===== config.mk =====
export PLATFORM = asap7
export DESIGN_NAME = grant_capture_mux
export DESIGN_NICKNAME = d
export VERILOG_FILES = /design/src/rtl/grant_capture_mux_pkg.sv /design/src/rtl/grant_capture_fifo.sv /design/src/rtl/grant_capture_mux.sv
export SDC_FILE = /design/constraint.sdc
export NUM_CORES = 1
export LEC_CHECK = 0
export BUFFER_PORTS_ARGS = -buffer_cell BUFx2_ASAP7_75t_R
export CAP_MARGIN = 10
export CORE_MARGIN = 1.5
export CORE_UTILIZATION = 57
export CORNER = BC
export DETAILED_ROUTE_END_ITERATION = 6
export GPL_ROUTABILITY_DRIVEN = 0
export PLACE_DENSITY = 0.82
export RECOVER_POWER = 100
export SLEW_MARGIN = 20
export SYNTH_ARGS = -nofsm -noshare
export SYNTH_HDL_FRONTEND = slang
export SYNTH_HIERARCHICAL = 1
export SYNTH_MINIMUM_KEEP_SIZE = 0
export SYNTH_SLANG_ARGS = --single-unit
export TNS_END_PERCENT = 20

===== constraint.sdc =====
# times in ps, capacitances in fF
create_clock -name clk -period 340 [get_ports clk]
set_input_delay 102 -clock clk [delete_from_list [all_inputs] [get_ports clk]]
set_output_delay 102 -clock clk [all_outputs]
set_load 2 [all_outputs]

===== src/rtl/grant_capture_mux_pkg.sv =====
// Shared helpers for clients of the one-hot round-robin arbiter:
// width derivation, one-hot to index encoding and the error-cause record.
package grant_capture_mux_pkg;

  // Widest request vector the shared encoder accepts
  localparam int MAX_CH = 64;

  // Causes that can raise the sticky protocol error flag
  typedef struct packed {
    logic multi_grant;  // grant vector had more than one bit set
    logic spurious;     // grant arrived for a channel with no valid word
    logic overflow;     // a capture arrived while the FIFO was full
  } err_cause_t;

  // Ceiling log2, never below 1 so that derived index fields stay non-empty
  function automatic int clog2_f(input int value);
    int res;
    res = 1;
    for (int i = 1; i < 31; i++) begin
      if ((32'd1 << i) < value) begin
        res = i + 1;
      end
    end
    return res;
  endfunction

  // Index of the lowest set bit; zero when no bit is set
  function automatic logic [5:0] onehot_to_idx(input logic [MAX_CH-1:0] vec);
    logic [5:0] idx;
    logic       found;
    idx   = 6'd0;
    found = 1'b0;
    for (int i = 0; i < MAX_CH; i++) begin
      if (vec[i] && !found) begin
        idx   = 6'(i);
        found = 1'b1;
      end
    end
    return idx;
  endfunction

endpackage


===== src/rtl/grant_capture_fifo.sv =====
// First-word-fall-through FIFO holding captured {source index, data} entries.
// The head entry is read straight out of the storage registers; a push into a
// full FIFO is dropped and a pop from an empty FIFO is ignored.
module grant_capture_fifo
  import grant_capture_mux_pkg::*;
#(
  parameter  int DW    = 34,
  parameter  int DEPTH = 4,
  localparam int CNT_W = clog2_f(DEPTH + 1)
) (
  input  logic             clk,
  input  logic             rst_n,
  input  logic             push,
  input  logic [DW-1:0]    push_data,
  input  logic             pop,
  output logic [DW-1:0]    head_data,
  output logic             head_valid,
  output logic [CNT_W-1:0] count,
  output logic             full
);

  localparam int              PTR_W  = clog2_f(DEPTH);
  localparam logic [CNT_W-1:0] FULL_C = CNT_W'(DEPTH);

  logic [DW-1:0]    mem_r [DEPTH];
  logic [PTR_W-1:0] wr_ptr_r;
  logic [PTR_W-1:0] rd_ptr_r;
  logic [CNT_W-1:0] count_r;
  logic             do_push_s;
  logic             do_pop_s;

  assign full       = (count_r == FULL_C);
  assign head_valid = (count_r != {CNT_W{1'b0}});
  assign do_push_s  = push & ~full;
  assign do_pop_s   = pop & head_valid;
  assign head_data  = mem_r[rd_ptr_r];
  assign count      = count_r;

  // Storage write and pointer advance; pointers wrap naturally (power-of-two depth)
  always_ff @(posedge clk or negedge rst_n) begin
    if (!rst_n) begin
      for (int i = 0; i < DEPTH; i++) begin
        mem_r[i] <= {DW{1'b0}};
      end
      wr_ptr_r <= {PTR_W{1'b0}};
      rd_ptr_r <= {PTR_W{1'b0}};
    end else begin
      if (do_push_s) begin
        mem_r[wr_ptr_r] <= push_data;
        wr_ptr_r        <= wr_ptr_r + PTR_W'(1);
      end else begin
        wr_ptr_r <= wr_ptr_r;
      end
      if (do_pop_s) begin
        rd_ptr_r <= rd_ptr_r + PTR_W'(1);
      end else begin
        rd_ptr_r <= rd_ptr_r;
      end
    end
  end

  // Occupancy tracking; simultaneous push and pop leaves it unchanged
  always_ff @(posedge clk or negedge rst_n) begin
    if (!rst_n) begin
      count_r <= {CNT_W{1'b0}};
    end else begin
      case ({do_push_s, do_pop_s})
        2'b10:   count_r <= count_r + CNT_W'(1);
        2'b01:   count_r <= count_r - CNT_W'(1);
        default: count_r <= count_r;
      endcase
    end
  end

endmodule


===== src/rtl/grant_capture_mux.sv =====
// Client-side glue for the one-hot round-robin arbiter: builds the request
// vector from per-channel valid/data sources, captures the granted channel's
// word into an output FIFO, acks the source, and throttles requests by FIFO
// credit so that a granted word always has room.
// Optional protocol checking is built when GRANT_CAPTURE_MUX_ERR_EN is defined;
// otherwise err is tied low.
module grant_capture_mux
  import grant_capture_mux_pkg::*;
#(
  parameter  int N     = 4,
  parameter  int W     = 32,
  parameter  int DEPTH = 4,
  localparam int SRC_W = clog2_f(N)
) (
  input  logic             clk,
  input  logic             rst_n,
  input  logic [N-1:0]     s_valid,
  input  logic [N*W-1:0]   s_data,
  output logic [N-1:0]     s_ack,
  output logic [N-1:0]     arb_req,
  input  logic [N-1:0]     arb_grant,
  output logic             m_valid,
  output logic [W-1:0]     m_data,
  output logic [SRC_W-1:0] m_src,
  input  logic             m_ready,
  output logic             err
);

  localparam int               CNT_W   = clog2_f(DEPTH + 1);
  localparam int               EW      = W + SRC_W;
  localparam logic [CNT_W:0]   DEPTH_C = (CNT_W + 1)'(DEPTH);

  logic                run_r;
  logic                grant_any_s;
  logic [N-1:0]        grant_low_s;
  logic [MAX_CH-1:0]   grant_ext_s;
  logic [SRC_W-1:0]    idx_s;
  logic [W-1:0]        sel_data_s;
  logic                space_ok_s;
  logic                ack_any_s;
  logic                push_s;
  logic                full_s;
  logic                head_valid_s;
  logic [CNT_W-1:0]    count_s;
  logic [EW-1:0]       head_s;

  // Requests and acks stay quiet from reset assertion until the first edge
  // after release, so in-flight grants around a reset are never acknowledged.
  always_ff @(posedge clk or negedge rst_n) begin
    if (!rst_n) begin
      run_r <= 1'b0;
    end else begin
      run_r <= 1'b1;
    end
  end

  // Grant decode: a multi-bit grant resolves to its lowest channel
  assign grant_any_s = |arb_grant;
  assign grant_low_s = arb_grant & (~arb_grant + {{(N-1){1'b0}}, 1'b1});
  assign grant_ext_s = {{(MAX_CH-N){1'b0}}, arb_grant};
  assign idx_s       = SRC_W'(onehot_to_idx(grant_ext_s));
  assign sel_data_s  = s_data[int'(idx_s) * W +: W];

  // Credit counts the grant already in flight so the word it brings has room
  assign space_ok_s = ({1'b0, count_s} + {{CNT_W{1'b0}}, grant_any_s}) < DEPTH_C;

  // The granted channel is masked so it cannot re-request while its source
  // is still dropping or replacing the word just captured.
  assign arb_req = s_valid & ~arb_grant & {N{space_ok_s & run_r}};

  assign s_ack     = grant_low_s & s_valid & {N{run_r}};
  assign ack_any_s = |s_ack;
  assign push_s    = ack_any_s & ~full_s;

  grant_capture_fifo #(
    .DW    (EW),
    .DEPTH (DEPTH)
  ) u_fifo (
    .clk        (clk),
    .rst_n      (rst_n),
    .push       (push_s),
    .push_data  ({idx_s, sel_data_s}),
    .pop        (m_ready),
    .head_data  (head_s),
    .head_valid (head_valid_s),
    .count      (count_s),
    .full       (full_s)
  );

  assign m_valid = head_valid_s;
  assign m_data  = head_s[W-1:0];
  assign m_src   = head_s[EW-1:W];

`ifdef GRANT_CAPTURE_MUX_ERR_EN
  err_cause_t cause_s;
  logic       err_r;

  // Classify arbiter/FIFO protocol violations visible this cycle
  always_comb begin
    cause_s             = '0;
    cause_s.multi_grant = |(arb_grant & ~grant_low_s);
    cause_s.spurious    = grant_any_s & ~(|(grant_low_s & s_valid));
    cause_s.overflow    = ack_any_s & full_s;
  end

  // Sticky error flag; only reset clears it
  always_ff @(posedge clk or negedge rst_n) begin
    if (!rst_n) begin
      err_r <= 1'b0;
    end else if (run_r && (|cause_s)) begin
      err_r <= 1'b1;
    end else begin
      err_r <= err_r;
    end
  end

  assign err = err_r;
`else
  assign err = 1'b0;
`endif

endmodule


===== asap7_excerpts/config.mk =====
# From asap7/config.mk (excerpt)
# A value set with ?= is a default, which the design's own settings replace.
export DONT_USE_CELLS          = *x1p*_ASAP7* *xp*_ASAP7*
export DONT_USE_CELLS          += SDF* ICG*
export PLACE_DENSITY ?= 0.60
export MIN_ROUTING_LAYER       ?= M2
export MIN_CLK_ROUTING_LAYER   ?= M4
export MAX_ROUTING_LAYER       ?= M7

===== asap7_excerpts/tech.lef =====
# From asap7/lef/asap7_tech_1x_201209.lef (excerpt)
LAYER M1
  TYPE ROUTING ;
  DIRECTION VERTICAL ;
  PITCH 0.036 ;
  WIDTH 0.018 ;
END M1
LAYER M2
  TYPE ROUTING ;
  DIRECTION HORIZONTAL ;
  WIDTH 0.018 ;
  PITCH 0.045 0.036 ;
END M2
LAYER M3
  TYPE ROUTING ;
  DIRECTION VERTICAL ;
  PITCH 0.036 ;
  WIDTH 0.018 ;
END M3
LAYER M4
  TYPE ROUTING ;
  DIRECTION HORIZONTAL ;
  PITCH 0.048 ;
  WIDTH 0.024 ;
END M4
LAYER M5
  TYPE ROUTING ;
  DIRECTION VERTICAL ;
  PITCH 0.048 ;
  WIDTH 0.024 ;
END M5
LAYER M6
  TYPE ROUTING ;
  DIRECTION HORIZONTAL ;
  PITCH 0.064 ;
  WIDTH 0.032 ;
END M6
LAYER M7
  TYPE ROUTING ;
  DIRECTION VERTICAL ;
  PITCH 0.064 ;
  WIDTH 0.032 ;
  TYPE ROUTING ;
  DIRECTION VERTICAL ;
END M7
# From asap7/lef/asap7sc7p5t_28_R_1x_220121a.lef (excerpt)
SITE asap7sc7p5t
  CLASS CORE ;
  SIZE 0.054 BY 0.270 ;
END asap7sc7p5t

===== asap7_excerpts/setRC.tcl =====
# From asap7/setRC.tcl (excerpt)
# Resistance in kohm and capacitance in fF, per um of wire. Final timing uses extracted values instead.
set_layer_rc -layer M2 -resistance 4.62311E-02 -capacitance 1.84542E-01
set_layer_rc -layer M3 -resistance 3.63251E-02 -capacitance 1.53955E-01
set_layer_rc -layer M4 -resistance 2.03083E-02 -capacitance 1.89434E-01
set_layer_rc -layer M5 -resistance 1.93005E-02 -capacitance 1.71593E-01
set_layer_rc -layer M6 -resistance 1.18619E-02 -capacitance 1.76146E-01
set_layer_rc -layer M7 -resistance 1.25311E-02 -capacitance 1.47030E-01
set_wire_rc -signal -resistance 3.23151E-02 -capacitance 1.73323E-01
set_wire_rc -clock -resistance 5.13971E-02 -capacitance 1.44549E-01

===== asap7_excerpts/cells.lib =====
/* An excerpt, not the whole library; the values are those that the flow read. Cells: for some kinds
   of gate, the type with the most instances after synthesis (run 1). It also covers part of the
   worst setup path after synthesis (run 1). Some of that path's arcs have their delay table, in
   full. Where several tables fit an arc's edges, the slowest sets its delay; tables that set no
   delay on this path are left out. The other tables are samples, cut to their first index points.
   All files have the units and conditions of the first. Everything else is left out. */
/* asap7/lib/NLDM/asap7sc7p5t_AO_RVT_FF_nldm_211120.lib.gz */
library (asap7sc7p5t_AO_RVT_FF_nldm_211120) {
  delay_model : table_lookup;
  capacitive_load_unit (1,ff);
  leakage_power_unit : "1pW";
  time_unit : "1ps";
  voltage_unit : "1V";
  input_threshold_pct_fall : 50;
  input_threshold_pct_rise : 50;
  nom_temperature : 0;
  nom_voltage : 0.77;
  output_threshold_pct_fall : 50;
  output_threshold_pct_rise : 50;
  slew_lower_threshold_pct_fall : 10;
  slew_lower_threshold_pct_rise : 10;
  slew_upper_threshold_pct_fall : 90;
  slew_upper_threshold_pct_rise : 90;
  operating_conditions (PVT_0P77V_0C) {
    process : 1;
    temperature : 0;
    voltage : 0.77;
  }
  lu_table_template (delay_template_7x7_x1) {
    variable_1 : input_net_transition;
    variable_2 : total_output_net_capacitance;
  }
  cell (AO21x1_ASAP7_75t_R) {
    area : 0.08748;
    leakage_power () {
      value : 82.0151;
    }
    pin (Y) {
      direction : output;
      function : "(A1 * A2) + (B)";
      max_capacitance : 46.08;
    }
    pin (A1) {
      direction : input;
      capacitance : 0.620008;
      rise_capacitance : 0.620008;
      fall_capacitance : 0.611597;
    }
    pin (A2) {
      direction : input;
      capacitance : 0.634173;
      rise_capacitance : 0.634173;
      fall_capacitance : 0.634001;
    }
    pin (B) {
      direction : input;
      capacitance : 0.634463;
      rise_capacitance : 0.626818;
      fall_capacitance : 0.634463;
    }
  }
  cell (AO21x2_ASAP7_75t_R) {
    area : 0.10206;
    pin (Y) {
      direction : output;
      function : "(A1 * A2) + (B)";
      max_capacitance : 92.16;
      timing () {
        related_pin : "B";
        timing_sense : positive_unate;
        timing_type : combinational;
        when : "(!A1 * A2)";
        cell_rise (delay_template_7x7_x1) {
          index_1 ("5, 10, 20, 40, 80, 160, 320");
          index_2 ("1.44, 2.88, 5.76, 11.52, 23.04, 46.08, 92.16");
          values ( \
            "11.8225, 14.0856, 18.1421, 25.875, 41.1293, 71.5359, 132.269", \
            "13.3961, 15.6574, 19.7166, 27.4601, 42.7185, 73.1292, 133.864", \
            "15.9764, 18.2653, 22.3374, 30.0745, 45.3483, 75.7634, 136.507", \
            "19.4953, 21.8314, 25.9568, 33.7272, 49.038, 79.4501, 140.198", \
            "23.9711, 26.4113, 30.6222, 38.3914, 53.7344, 84.267, 144.957", \
            "29.3924, 32.0813, 36.4641, 44.2767, 59.5077, 89.9553, 150.651", \
            "35.201, 38.3243, 43.0847, 51.0984, 66.3452, 96.8847, 157.531" \
          );
        }
      }
    }
    pin (A1) {
      direction : input;
      capacitance : 0.619635;
      rise_capacitance : 0.619635;
      fall_capacitance : 0.612907;
    }
    pin (A2) {
      direction : input;
      capacitance : 0.635558;
      rise_capacitance : 0.635482;
      fall_capacitance : 0.635558;
    }
    pin (B) {
      direction : input;
      capacitance : 0.635811;
      rise_capacitance : 0.628616;
      fall_capacitance : 0.635811;
    }
  }
}
/* asap7/lib/NLDM/asap7sc7p5t_SIMPLE_RVT_FF_nldm_211120.lib.gz */
library (asap7sc7p5t_SIMPLE_RVT_FF_nldm_250407) {
  lu_table_template (delay_template_7x7) {
    variable_1 : input_net_transition;
    variable_2 : total_output_net_capacitance;
  }
  power_lut_template (power_template_7x7) {
    variable_1 : input_transition_time;
    variable_2 : total_output_net_capacitance;
  }
  cell (NOR2x1_ASAP7_75t_R) {
    area : 0.08748;
    cell_leakage_power : 45.8729;
    leakage_power () {
      value : 45.8729;
    }
    pin (Y) {
      direction : output;
      function : "(!A * !B)";
      max_capacitance : 46.08;
      timing () {
        related_pin : "B";
        timing_sense : negative_unate;
        timing_type : combinational;
        cell_rise (delay_template_7x7) {
          index_1 ("5, 10, 20, 40, 80, 160, 320");
          index_2 ("0.72, 1.44, 2.88, 5.76, 11.52, 23.04, 46.08");
          values ( \
            "5.97304, 7.93538, 11.7201, 19.1487, 33.8854, 63.3077, 122.093", \
            "7.35075, 9.4301, 13.2457, 20.7021, 35.4657, 64.9064, 123.721", \
            "9.11875, 11.9025, 16.3684, 23.8618, 38.6546, 68.128, 126.977", \
            "11.4874, 15.1058, 20.9371, 30.0901, 45.1159, 74.5354, 133.43", \
            "14.5919, 19.3293, 27.0275, 39.0425, 57.5385, 87.6138, 146.398", \
            "18.7822, 24.9336, 34.8863, 50.7146, 75.1764, 112.421, 172.605", \
            "24.3169, 32.3296, 45.2711, 65.9873, 98.0907, 147.468, 222.148" \
          );
        }
      }
      internal_power () {
        related_pin : "B";
        rise_power (power_template_7x7) {
          index_1 ("5, 10, 20");
          index_2 ("0.72, 1.44, 2.88");
          values ( \
            "0.582777, 0.596245, 0.607077", \
            "0.567803, 0.578972, 0.593691", \
            "0.565157, 0.570824, 0.580211" \
          );
        }
      }
    }
    pin (A) {
      direction : input;
      capacitance : 1.08944;
      rise_capacitance : 1.05275;
      fall_capacitance : 1.08944;
    }
    pin (B) {
      direction : input;
      capacitance : 1.10419;
      rise_capacitance : 1.10419;
      fall_capacitance : 1.10223;
    }
  }
}
/* asap7/lib/NLDM/asap7sc7p5t_SEQ_RVT_FF_nldm_220123.lib */
library (asap7sc7p5t_SEQ_RVT_FF_nldm_220123) {
  power_lut_template (passive_power_template_7x1) {
    variable_1 : input_transition_time;
  }
  cell (DFFASRHQNx1_ASAP7_75t_R) {
    area : 0.37908;
    leakage_power () {
      value : 190.671;
    }
    pin (QN) {
      direction : output;
      function : "IQN";
      max_capacitance : 46.08;
    }
    pin (CLK) {
      direction : input;
      capacitance : 0.503152;
      rise_capacitance : 0.503152;
      fall_capacitance : 0.502958;
      internal_power () {
        when : "(!D * !RESETN * !SETN * !QN)";
        rise_power (passive_power_template_7x1) {
          index_1 ("5, 10, 20");
          values ( \
            "0.3345, 0.32966, 0.324972" \
          );
        }
      }
    }
    pin (D) {
      direction : input;
      capacitance : 0.623429;
      rise_capacitance : 0.623429;
      fall_capacitance : 0.620511;
    }
    pin (RESETN) {
      direction : input;
      capacitance : 0.802909;
      rise_capacitance : 0.802909;
      fall_capacitance : 0.800303;
    }
    pin (SETN) {
      direction : input;
      capacitance : 1.16446;
      rise_capacitance : 1.16211;
      fall_capacitance : 1.16446;
    }
    ff (IQN,IQNN) {
      clear : "!SETN";
      clocked_on : "CLK";
      next_state : "!D";
      preset : "!RESETN";
    }
  }
}

Word level (Yosys, flattened, before mapping)
Index checks and enable logic that the tools add are counted.

Flip-flop bits (word level): 144. Input port bits: 139. Logic and storage cells: 59.

Add/sub/neg operators: 6. Reduce and logical (&&, ||, !) cells: 11. Equal/unequal tests: 3. Magnitude comparators: 4. Bitwise gates (word level): 13. Muxes and demuxes: 13. Shift operators: 1.

Operators by type and width (count): $bwmux W136 (1); $shiftx A128 B8 Y32 (1); $mux W34 (3); $bmux W34 S2 (1); $demux W34 S2 (1); $and A4 B4 Y4 (5); $reduce_or A4 Y1 (2); $ge A3 B3 Y1 const B (2); $not A2 Y3 (2); $pmux W3 S2 (1); $add A2 B1 Y2 const B (2); $add A3 B1 Y4 (1); $add A4 B1 Y4 const B (1); $and A1 B1 Y1 (4); $logic_and A1 B1 Y1 (4); $lt A4 B3 Y1 const B (1); $mux W1 (4); $mux W2 (2); $not A4 Y4 (1); $add A3 B1 Y3 const B (1); $eq A3 B3 Y1 const B (1); $logic_not A1 Y1 (3); $lt A3 B1 Y1 const B (1); $reduce_bool A3 Y1 (1); other kinds (5) (5).

Longest topological paths before layout
Gate-level depths: netlist (run 1).

Word-level depth: 12. Mapped depth: 11. Depth with buffers taken out: 8.

By module
Netlist (run 1), hierarchy kept.

Modules (own cells, without submodules): grant_capture_fifo (area each 107.732 um^2, sequential area each 54.208 um^2, instances 1, cells each 717); grant_capture_mux (area each 22.774 um^2, sequential area each 0.379 um^2, instances 1, cells each 230).

Least setup slack after synthesis (run 1)
No wires, ideal clock.

Kind: input to register. Start: in arb_grant[0]. End: reg u_fifo/mem_r[119] in the netlist's numbering. Stages: 11. Library setup time: 14.6 ps. Data required time: 325.4 ps. Path slack: 20.5 ps. Data arrival time: 304.8 ps. Path through: BUFx2 > NOR3x1 > AND4x1 > OR4x1 > AND2x2 > AND2x2 > OA211x2 > BUFx6f > BUFx3 > NOR2x1 > AO21x2.

Elaborated cells between the ends (all ways): 22.

RTL lines: start: declaration (RTL line grant_capture_mux.sv:21) `input logic [N-1:0] arb_grant,`; $not A4 Y4 (RTL line grant_capture_mux.sv:59) `assign grant_low_s = arb_grant & (~arb_grant + {{(N-1){1'b0}}, 1'b1});`; $add A4 B1 Y4 (RTL line grant_capture_mux.sv:59); $and A4 B4 Y4 (RTL line grant_capture_mux.sv:59); $and A4 B4 Y4 (2 in series) (RTL line grant_capture_mux.sv:71) `assign s_ack = grant_low_s & s_valid & {N{run_r}};`; net s_ack[3] (RTL line grant_capture_mux.sv:19) `output logic [N-1:0] s_ack,`; $reduce_or A4 Y1 (RTL line grant_capture_mux.sv:72) `assign ack_any_s = |s_ack;`; $and A1 B1 Y1 (RTL line grant_capture_mux.sv:73) `assign push_s = ack_any_s & ~full_s;`; net push_s (RTL line grant_capture_mux.sv:41) `logic push_s;`; $and A1 B1 Y1 (RTL line grant_capture_fifo.sv:34) `assign do_push_s = push & ~full;`; end signal: indexed assignment (RTL line grant_capture_fifo.sv:43) `mem_r[i] <= {DW{1'b0}};`; end signal: indexed assignment (RTL line grant_capture_fifo.sv:49) `mem_r[wr_ptr_r] <= push_data;`; end: declaration (RTL line grant_capture_fifo.sv:25) `logic [DW-1:0] mem_r [DEPTH];`.

The timed path passes the listed nets, and every way through them passes these cells. A chain may end at the register's enable or synchronous reset.

Final worst setup path (run 1)
Start: reg u_fifo.rd_ptr_r[0]. End: out m_src[1].

Word-level cells in the longest chain between the ends: 4.

RTL lines: start: declaration (RTL line grant_capture_fifo.sv:27) `logic [PTR_W-1:0] rd_ptr_r;`; start signal: assignment (RTL line grant_capture_fifo.sv:46) `rd_ptr_r <= {PTR_W{1'b0}};`; start signal: assignment (RTL line grant_capture_fifo.sv:55) `rd_ptr_r <= rd_ptr_r + PTR_W'(1);`; start signal: assignment (RTL line grant_capture_fifo.sv:57) `rd_ptr_r <= rd_ptr_r;`; $not A2 Y3 (implied by the code) (RTL line grant_capture_fifo.sv:36) `assign head_data = mem_r[rd_ptr_r];`; $bmux W34 S2 (RTL line grant_capture_fifo.sv:36); $mux W34 (implied by the code) (2 in series) (RTL line grant_capture_fifo.sv:36); end: declaration (RTL line grant_capture_mux.sv:24) `output logic [SRC_W-1:0] m_src,`.

No other way between the ends. The select of a mux whose other input is x is not followed.

Use of the excerpt's cells after synthesis (run 1)
Cells by type: DFFASRHQNx1 (count 144, area of all instances 54.588 um^2); NOR2x1 (count 105, area of all instances 9.185 um^2); AO21x1 (count 104, area of all instances 9.098 um^2); AO21x2 (count 70, area of all instances 7.144 um^2); types not in the excerpt (24) (count 524, area of all instances 50.491 um^2); total (count 947, area of all instances 130.506 um^2).

Slew, load and delay along the worst setup path after synthesis (run 1)
No wires, ideal clock.

Kind: input to register. Arrival at the input port: 102.0 ps.

Arcs: BUFx2 (timing arc A to Y, edges rise to rise, input slew 0.0 ps, fanout 10, output load 7.23 fF, cell delay 19.7 ps); NOR3x1 (timing arc C to Y, edges rise to fall, input slew 24.2 ps, fanout 2, output load 1.25 fF, cell delay 16.4 ps); AND4x1 (timing arc D to Y, edges fall to fall, input slew 17.9 ps, fanout 2, output load 2.63 fF, cell delay 21.0 ps); OR4x1 (timing arc D to Y, edges fall to fall, input slew 15.4 ps, fanout 1, output load 0.58 fF, cell delay 26.5 ps); AND2x2 (timing arc B to Y, edges fall to fall, input slew 9.2 ps, fanout 7, output load 3.97 fF, cell delay 19.0 ps); AND2x2 (timing arc B to Y, edges fall to fall, input slew 13.3 ps, fanout 2, output load 0.86 fF, cell delay 15.7 ps); OA211x2 (timing arc B to Y, edges fall to fall, input slew 6.6 ps, fanout 1, output load 1.33 fF, cell delay 25.8 ps); BUFx6f (timing arc A to Y, edges fall to fall, input slew 11.1 ps, fanout 5, output load 5.65 fF, cell delay 15.3 ps); BUFx3 (timing arc A to Y, edges fall to fall, input slew 8.3 ps, fanout 10, output load 11.02 fF, cell delay 21.9 ps); NOR2x1 (timing arc B to Y, edges fall to rise, input slew 21.2 ps, fanout 1, output load 0.63 fF, cell delay 8.9 ps); AO21x2 (timing arc B to Y, edges rise to rise, input slew 11.6 ps, fanout 1, output load 0.62 fF, cell delay 12.5 ps).

Data arrival time: 304.8 ps. Data required time: 325.4 ps. Path slack: 20.5 ps.

==> flow_summary.toml, run 1 <==
[drt]
drc = 0
ant_nets = 0
first_iter_violations = 335
totalWireLength_mm = 3.210
firstDrtPassIters = 4
via_count = 10514
via_per_inst = 7.748
wl_per_cell_um = 2.366

[timing]
drv_slew = 0
setup_viol = 0
slew_headroom_pct = 9.648
finClkSkew_ps = 4.190
period_share_pct = 97.27
fmax_ghz = 3.024
timing.final.crit_period_ps = 330.7
fin_setup_tns_ps = 0
tightest_slew_ps = 289.1
rsz0062_at_grt = "false"
hold_viol = 0

[synth]
synth_area_leaders = "DFFASRHQNx1 (42%), NOR2x1 (7.0%), AO21x1 (7.0%)"
synth_area_leader_cell = "DFFASRHQNx1"
ys_types = 28
yosysMostFrequentCell = "DFFASRHQNx1"
synth_ff_type = "DFFASRHQNx1"
syn-mean-instance-area_um2 = 0.1378
yosysTopAreaCellShare_pct = 41.83
synth_area_um2 = 130.5
yosysWarnings = 33
netlist_instances = 947
async_flop_share_pct = 100.0
ys_top_cells_by_count = "DFFASRHQNx1 (144), NOR2x1 (105), AO21x1 (104)"
seq_area_frac_synth_pct = 41.83
yosys_register_bits = 144

[global_routing]
grt-ovfl-total = 0
grt_max_degree = 97
grt_pass1_wl_mm = 4.968
grt_use_total_pct = 11.71
grt_pass1_vias = 9328

[clock_tree]
cts_resized = 0
cts_tree = "built"
cts.reportedPaths.clkPinSlew_ps = 12
cts_max_path_buffers = 2
clock_sinks = 144
ctsRootBufferMaster = "BUFx4"
htreeDepth = 4
insertion_delay_ps = 62
numCtsBuffers = 17

[final_layout]
drive_gt1_share_pct = 35.85
area_delta_synth_final_pct = 16.71
final_area_um2 = 152.3
antenna_cells = 0
layout.nets = 1373

[die]
row_count = 55
dieArea_um2 = 328.7
die_x_um = 18.13
die_h_um = 18.13
io_pins = 183
core_um2 = 223.7
start_util_pct = 58.33

[min_path]
hp-class = "reg2reg"

[worst_setup_path]
cp-end-kind = "output port"
required_ps = 238
cp_max_fo = 27
worstSetupStartpointType = "flip-flop"
cp.arrival_ps = 229
criticalPathCategory = "reg2out"

[outcome]
status = "complete, no violations"

[pwr]
leakage_nw = 77.50
finalPower_mw = 3.838
peakVddDrop_uv = 8736
powerDensity_mw_per_mm2 = 25200

[place]
dp_hpwl_mm = 2.310
port-buffer-count = 181
placed_area_um2 = 147.2

[flow_run]
maxCapViolCount = 0
report_power, final:
group / switching [mW] / internal [mW] / leakage [nW]
clock network: 0.253 / 0.379 / 4.68
logic: 0.907 / 0.995 / 56.4
registers: 0.229 / 1.07 / 16.4
routing by layer:
layer	track usage (%)	wire [µm]	vias up
M1	-	-	3797
M2	28.33	1063	5545
M3	21.79	1473	1081
M4	6.004	620	91
M5	1.738	52	0
M6	0	0	0
M7	0	0	-
state kept, by name, indices dropped and copies added (netlist names):
register	cells
u_fifo/wr_ptr_r	2
run_r	1
u_fifo/count	3
u_fifo/mem_r	136
u_fifo/rd_ptr_r	2
cells by family after synthesis:
family	Yosys count	share of synthesized area (%)
simple gates	365	26.14
xor+xnor	5	0.6145
other cells	3	0.1005
flops	144	41.83
compound gates	283	22.15
buf+inv	147	9.161
layout make-up:
| class | count | area (µm²) |
|---|---|---|
| Clock buffer | 25 | 4.578 |
| Clock inverter | 7 | 0.5832 |
| Fill cell | 1159 | 71.41 |
| Inverter | 50 | 2.231 |
| Multi-Input combinational cell | 653 | 63.82 |
| Sequential cell | 144 | 54.59 |
| Tap cell | 110 | 3.208 |
| Tie cell | 146 | 6.386 |
| Timing Repair Buffer | 222 | 16.93 |
worst max-delay path, cell delays in order (launching register included):
cell and delay, ps:
DFFASRHQNx1 43, BUFx6f 17, BUFx3 31, NAND2x1 9, OA211x2 27, AO21x1 17
BUFx2 16
per-stage QoR:
stage / util, % / hold WS, ps / instances / setup WS (ps)
after floorplan: - / 46.08 / 1090 / 20.55
after global placement: 65.79 / 47.70 / 1322 / 12.27
after detailed placement: 65.79 / 47.41 / 1322 / 10.77
after CTS: 68.24 / 43.88 / 1357 / 12.47
after global routing: 68.08 / 48.89 / 1357 / 2.330
final: 68.08 / 48.37 / 1357 / 9.276
path summary, 6_finish.rpt:
check	start	end	slack (ps)	cells after the start
setup reg to reg	run_r	u_fifo/mem_r[119]	49	9
setup / recovery	u_fifo/rd_ptr_r[0]	m_src[1]	9	6
hold reg to reg	u_fifo/mem_r[68]	u_fifo/mem_r[68]	48	2
max in group asynchronous	rst_n	u_fifo/mem_r[16]	124	2
min in group asynchronous	rst_n	run_r	50	1
hold / removal	u_fifo/mem_r[68]	u_fifo/mem_r[68]	48	2
repair_timing:
item | CTS | global route
hold buffers | 0 | 0
setup buffers | 3 | 0
setup endpoints to repair | 11 | 0
hold endpoints to repair | 0 | 0
layout by cell type (no fill, tap or decap), types with 2 or more instances in the layout:
| cell type | n |
|---|---|
| BUFx2 | 194 |
| TIEHIx1 | 145 |
| DFFASRHQNx1 | 144 |
| AO21x1 | 105 |
| NOR2x1 | 105 |
| AND3x1 | 75 |
| OA211x2 | 71 |
| AO21x2 | 69 |
| INVx1 | 47 |
| AND2x2 | 39 |
| NAND2x1 | 37 |
| AOI21x1 | 35 |
| OR4x1 | 34 |
| AND4x1 | 34 |
| AND5x1 | 32 |
| BUFx3 | 26 |
| BUFx10 | 16 |
| BUFx6f | 5 |
| INVx3 | 4 |
| XNOR2x2 | 4 |
| OR3x1 | 4 |
| INVx2 | 3 |
| OA21x2 | 3 |
| BUFx8 | 3 |
| NOR3x1 | 2 |
| BUFx12 | 2 |
| INVx5 | 2 |
| NAND2x2 | 2 |
Power figures use the tool's default switching activity.
==> inputs of run 2 (changes only) <==
Settings changed: CORE_MARGIN 1.5 to 1.2, CTS_CLUSTER_DIAMETER set to 50, SKIP_LAST_GASP set to 1.
==> run 2 against run 1 <==
Effect of this change: maximum frequency down 1.4%; die area shrank 6.5%; hold slack about the same; critical path depth down 1.
==> flow_summary.toml, run 2 (synthesized netlist as in run 1, its figures left out) <==
[final_layout]
largest_register = "u_fifo/mem_r"
largest_reg_flops = 136
antenna_cells = 0
area_delta_synth_final_pct = 16.98
layout.nets = 1370
layout.cells.non_filler = 1354
final_common_cell = "BUFx2"
final_cell_mix = "BUFx2 (190), TIEHIx1 (145), DFFASRHQNx1 (144)"
drive_gt1_share_pct = 35.69

[timing]
drv_slew = 0
finClkSkew_ps = 5.073
period_share_pct = 98.61
slew_headroom_pct = 47.64
tightest_slew_ps = 167.6
rsz0062_at_grt = "true"
fmax_ghz = 2.983
setup_viol = 0
timing.final.crit_period_ps = 335.3
hold_viol = 0

[clock_tree]
cts_hold_buffers = 0
cts.reportedPaths.clkPinSlew_ps = 13
cts_tree = "built"
insertion_delay_ps = 63
postCtsSetupBuffers = 0
clock_sinks = 144
htreeDepth = 4
cts_max_path_buffers = 2
ctsRootBufferMaster = "BUFx4"
numCtsBuffers = 17

[pwr]
leakage_nw = 77.60
seqPwrFrac_pct = 34.0
peakVddDrop_uv = 7464
switchingPower_mw = 1.420
internal_power_mw = 2.419
p_clk_share_pct = 16.7
combPwrFrac_pct = 49.3
switching_share_pct = 36.99
finalPower_mw = 3.839
powerDensity_mw_per_mm2 = 25150

[worst_setup_path]
required_ps = 238
cp-end-kind = "output port"
r2r_cells = 9
cp.arrival_ps = 233
worstSetupStartpointType = "flip-flop"
crit_start = "u_fifo/rd_ptr_r[0]"
crit_path_end = "m_data[25]"
criticalPathCategory = "reg2out"
r2r_end = "u_fifo/mem_r[60]"
r2r_setup_slack_ps = 42
r2r-start = "run_r"
cp_max_fo = 42

[drt]
firstDrtPassIters = 4
totalWireLength_mm = 3.185
via_per_inst = 7.801
ant_nets = 0
via_count = 10563
drc = 0
first_iter_violations = 359
wl_per_cell_um = 2.352

[die]
die_h_um = 17.53
io_pins = 183
die_x_um = 17.53
row_count = 55
start_util_pct = 58.33
dieArea_um2 = 307.3
core_um2 = 223.7

[place]
port-buffer-count = 181
place_inst = 1322
dp_hpwl_mm = 2.274

[global_routing]
grt-ovfl-total = 0
grt_pass1_vias = 9390
grt_use_total_pct = 12.53
grt_pass1_wl_mm = 4.947
grt_max_degree = 70

[min_path]
hp-class = "reg2reg"
min_path_cells = 2

[flow_run]
maxCapViolCount = 0

[outcome]
status = "complete, no violations"
run 2: cell count changes in the layout (fill, tap and decap cells not counted), sizes merged:
cell and delta:
BUF -8, CKINVDC +2, INV +3
run 2: per-stage QoR:
step	hold WS [ps]	util, %	cell area (µm²)	TNS (ps)	worst slack (ps)
2_1_floorplan	46.08	-	136.8	0	20.55
5_1_grt	49.17	68.24	152.7	-26.83	-3.060
6_report	48.34	68.24	152.7	0	4.722
3_5_place_dp	48.13	65.84	147.3	0	6.100
3_3_place_gp	47.71	65.84	147.3	0	9.241
4_1_cts	46.34	68.37	153.0	0	5.792
run 2: critical path, stage by stage (launching register included):
cell	delay (ps)
DFFASRHQNx1	56
BUFx8	36
NAND2x1	8
OA211x2	27
AO21x1	17
BUFx2	16
run 2: power groups by stage:
stage | combinational, mW | sequential, mW | clock [mW]
3_5_place_dp | 1.88 | 1.31 | 0
2_1_floorplan | 1.56 | 1.29 | 0
5_1_grt | 1.98 | 1.32 | 0.664
3_3_place_gp | 1.87 | 1.31 | 0
4_1_cts | 1.89 | 1.30 | 0.641
6_report | 1.89 | 1.31 | 0.642
run 2: how the worst min path moves through the flow:
stage | slack, ps | start | to
3_5_place_dp | 48 | u_fifo/mem_r[68] | u_fifo/mem_r[68]
5_1_grt | 49 | u_fifo/mem_r[68] | u_fifo/mem_r[68]
2_1_floorplan | 46 | u_fifo/mem_r[68] | u_fifo/mem_r[68]
4_1_cts | 46 | rst_n | u_fifo/mem_r[14]
6_report | 48 | u_fifo/mem_r[68] | u_fifo/mem_r[68]
3_3_place_gp | 48 | u_fifo/mem_r[100] | u_fifo/mem_r[100]
run 2: per-layer routing:
metal	wire length (µm)	vias up	track usage [%]	part of all wire, %
M4	560	107	6.229	18
M3	1457	1057	22.98	46
M2	1099	5608	30.54	35
M5	67	0	2.280	2.1
M1	-	3791	-	-
M7	0	-	0	0
M6	0	0	0	0
run 2: area by class of cell:
cell class	count	area, µm²
Tie cell	146	6.386
Fill cell	1130	71.06
Tap cell	110	3.208
Clock inverter	12	1.560
Timing Repair Buffer	219	16.80
Clock buffer	20	4.068
Multi-Input combinational cell	653	63.82
Inverter	50	2.245
Sequential cell	144	54.59
run 2: repair_timing:
action,CTS,global route
resized for setup,2,6
endpoints found under the setup margin,4,25
endpoints found under the hold margin,0,0
==> inputs of run 3 (changes only) <==
Settings changed: ABC_AREA set to 1, CORE_UTILIZATION 57 to 58, PLACE_DENSITY 0.82 to 0.83.
==> run 3 against run 2 <==
Effect of this change: the run now ends with setup timing unresolved; via count is 4.8% lower; wire length down 11%; critical path depth did not move; critical path type unchanged; highest routed layer unchanged.
==> flow_summary.toml, run 3 <==
[place]
placed_area_um2 = 155.1
dp_slack_ps = 17.99
dp_hpwl_mm = 2.037
port-buffer-count = 181

[outcome]
status = "finished with violations"
violations = "setup timing"

[pwr]
internal_power_mw = 2.468
finalPower_mw = 3.917
switchingPower_mw = 1.449
p_clk_share_pct = 16.4
combPwrFrac_pct = 48.7
leakage_nw = 76.60
peakVddDrop_uv = 8686
switching_share_pct = 36.99
powerDensity_mw_per_mm2 = 24550
seqPwrFrac_pct = 34.9

[synth]
ys_top_cells_by_count = "AO21x1 (270), DFFASRHQNx1 (144), NAND2x1 (144), NOR2x1 (144), INVx1 (114)"
synth_area_leaders = "DFFASRHQNx1 (40%), AO21x1 (17%), NAND2x1 (9.3%)"
synth_ff_type = "DFFASRHQNx1"
synth_area_leader_cell = "DFFASRHQNx1"
synthXorXnorAreaFrac_pct = 0.5904
ys_types = 27
synthAdderAreaFrac_pct = 0
synth-simple-area-share_pct = 20.72
synth-compound-area-share_pct = 29.29
netlist_instances = 1073
yosysTopAreaCellShare_pct = 40.19
synth_comb_area_leader = "compound AO/OA/AOI/OAI gates"
synth_area_um2 = 135.8
yosysWarnings = 33
seq_area_frac_synth_pct = 40.19
yosysMostFrequentCell = "AO21x1"
yosys_register_bits = 144
syn-mean-instance-area_um2 = 0.1266
async_flop_share_pct = 100.0

[worst_setup_path]
r2r_end = "u_fifo/mem_r[9]"
r2r-start = "run_r"
cp.arrival_ps = 242
r2r_cells = 10
cp_max_fo = 68
cp-end-kind = "output port"
required_ps = 238
criticalPathCategory = "reg2out"
worstSetupStartpointType = "flip-flop"
r2r_setup_slack_ps = 44

[die]
start_util_pct = 58.99
core_um2 = 230.2
die_x_um = 17.70
dieArea_um2 = 313.4
row_count = 56
io_pins = 183
die_h_um = 17.70

[timing]
fmax_ghz = 2.910
setup_viol = 7
finClkSkew_ps = 3.912
slew_headroom_pct = 33.48
period_share_pct = 101.1
timing.final.crit_period_ps = 343.7
fin_setup_tns_ps = -18.11
setup_slack_ps = -3.700
hold_viol = 0
tightest_slew_ps = 212.9
rsz0062_at_grt = "true"
drv_slew = 0

[min_path]
hold-path-endpoint = "u_fifo/mem_r[46]"
hp-class = "reg2reg"
min_path_cells = 2
worstHoldStart = "u_fifo/mem_r[46]"

[final_layout]
largest_reg_flops = 136
final_cell_mix = "AO21x1 (270), BUFx2 (194), NOR2x1 (147)"
layout.nets = 1504
area_delta_synth_final_pct = 17.49
drive_gt1_share_pct = 21.26
postLayoutCoreUtil_pct = 69.31
largest_register = "u_fifo/mem_r"
antenna_cells = 0
final_area_um2 = 159.6
final_common_cell = "AO21x1"

[clock_tree]
htreeDepth = 4
ctsRootBufferMaster = "BUFx4"
numCtsBuffers = 17
clock_sinks = 144
cts_max_path_buffers = 2
insertion_delay_ps = 62
cts_tree = "built"
cts.reportedPaths.clkPinSlew_ps = 12

[drt]
wl_per_cell_um = 1.910
ant_nets = 0
firstDrtPassIters = 4
drc = 0
totalWireLength_mm = 2.846
via_count = 10056
via_per_inst = 6.749
first_iter_violations = 244

[flow_run]
maxCapViolCount = 0

[global_routing]
grt_pass1_vias = 9318
grt_pass1_wl_mm = 4.574
grt_max_degree = 69
grt-ovfl-total = 0
grt_use_total_pct = 10.92
==> run 3: worst max-delay path, stage by stage (launching register included) <==
cell         delay, ps
DFFASRHQNx1         43
BUFx5               38
AO21x1              31
AO21x1              18
NAND2x1             11
BUFx2               16
==> run 3: per-layer routing <==
metal | vias up | routed length (µm) | global-route usage, %
M1 | 3893 | - | -
M2 | 5249 | 1000 | 25.94
M3 | 832 | 1311 | 20.50
M4 | 82 | 465 | 5.288
M5 | 0 | 68 | 2.160
M6 | 0 | 0 | 0
M7 | - | 0 | 0
==> run 3: worst max-delay path by stage <==
stage	from	to	slack [ps]
floorplan	arb_grant[0]	u_fifo/mem_r[58]	7
global placement	arb_grant[0]	arb_req[0]	20
detailed placement	arb_grant[0]	u_fifo/mem_r[9]	18
CTS	u_fifo/rd_ptr_r[0]	m_data[1]	3
global route	u_fifo/rd_ptr_r[1]	m_data[29]	-1
finish	u_fifo/rd_ptr_r[1]	m_data[2]	-4
==> run 3: cells by family after synthesis <==
group	Yosys count
AO/OA/AOI/OAI	413
AND/OR/NAND/NOR	309
buffers and inverters	199
flip-flops	144
XOR/XNOR	5
other	3
==> run 3: final cells by class <==
type                    instances  area, µm²
fillers                      1268      70.67
multi-input cells             727      68.63
flip-flops and latches        144      54.59
repair buffers                211      16.21
tie cells                     146      6.386
inverters                     118      5.220
clock buffers                  23      4.447
well taps                     112      3.266
clock inverters                 9     0.8311
==> run 3: power groups by stage <==
stage | Sequential (mW) | Combinational (mW) | Clock, mW
6_report | 1.37 | 1.91 | 0.644
5_1_grt | 1.38 | 2.00 | 0.664
4_1_cts | 1.36 | 1.92 | 0.646
3_5_place_dp | 1.37 | 1.91 | 0
3_3_place_gp | 1.37 | 1.89 | 0
2_1_floorplan | 1.34 | 1.60 | 0
==> run 3: repair_timing <==
item,CTS,global route
gates resized for setup,2,2
setup endpoints to repair,34,25
cloned,0,0
setup buffers,0,0
hold buffers,0,0
==> run 3: metrics by stage <==
| step | hold slack, ps | std cells |
|---|---|---|
| after floorplan | 46.09 | 1216 |
| after global placement | 47.13 | 1458 |
| after detailed placement | 47.20 | 1458 |
| after CTS | 47.79 | 1490 |
| after global routing | 48.77 | 1490 |
| final | 47.70 | 1490 |
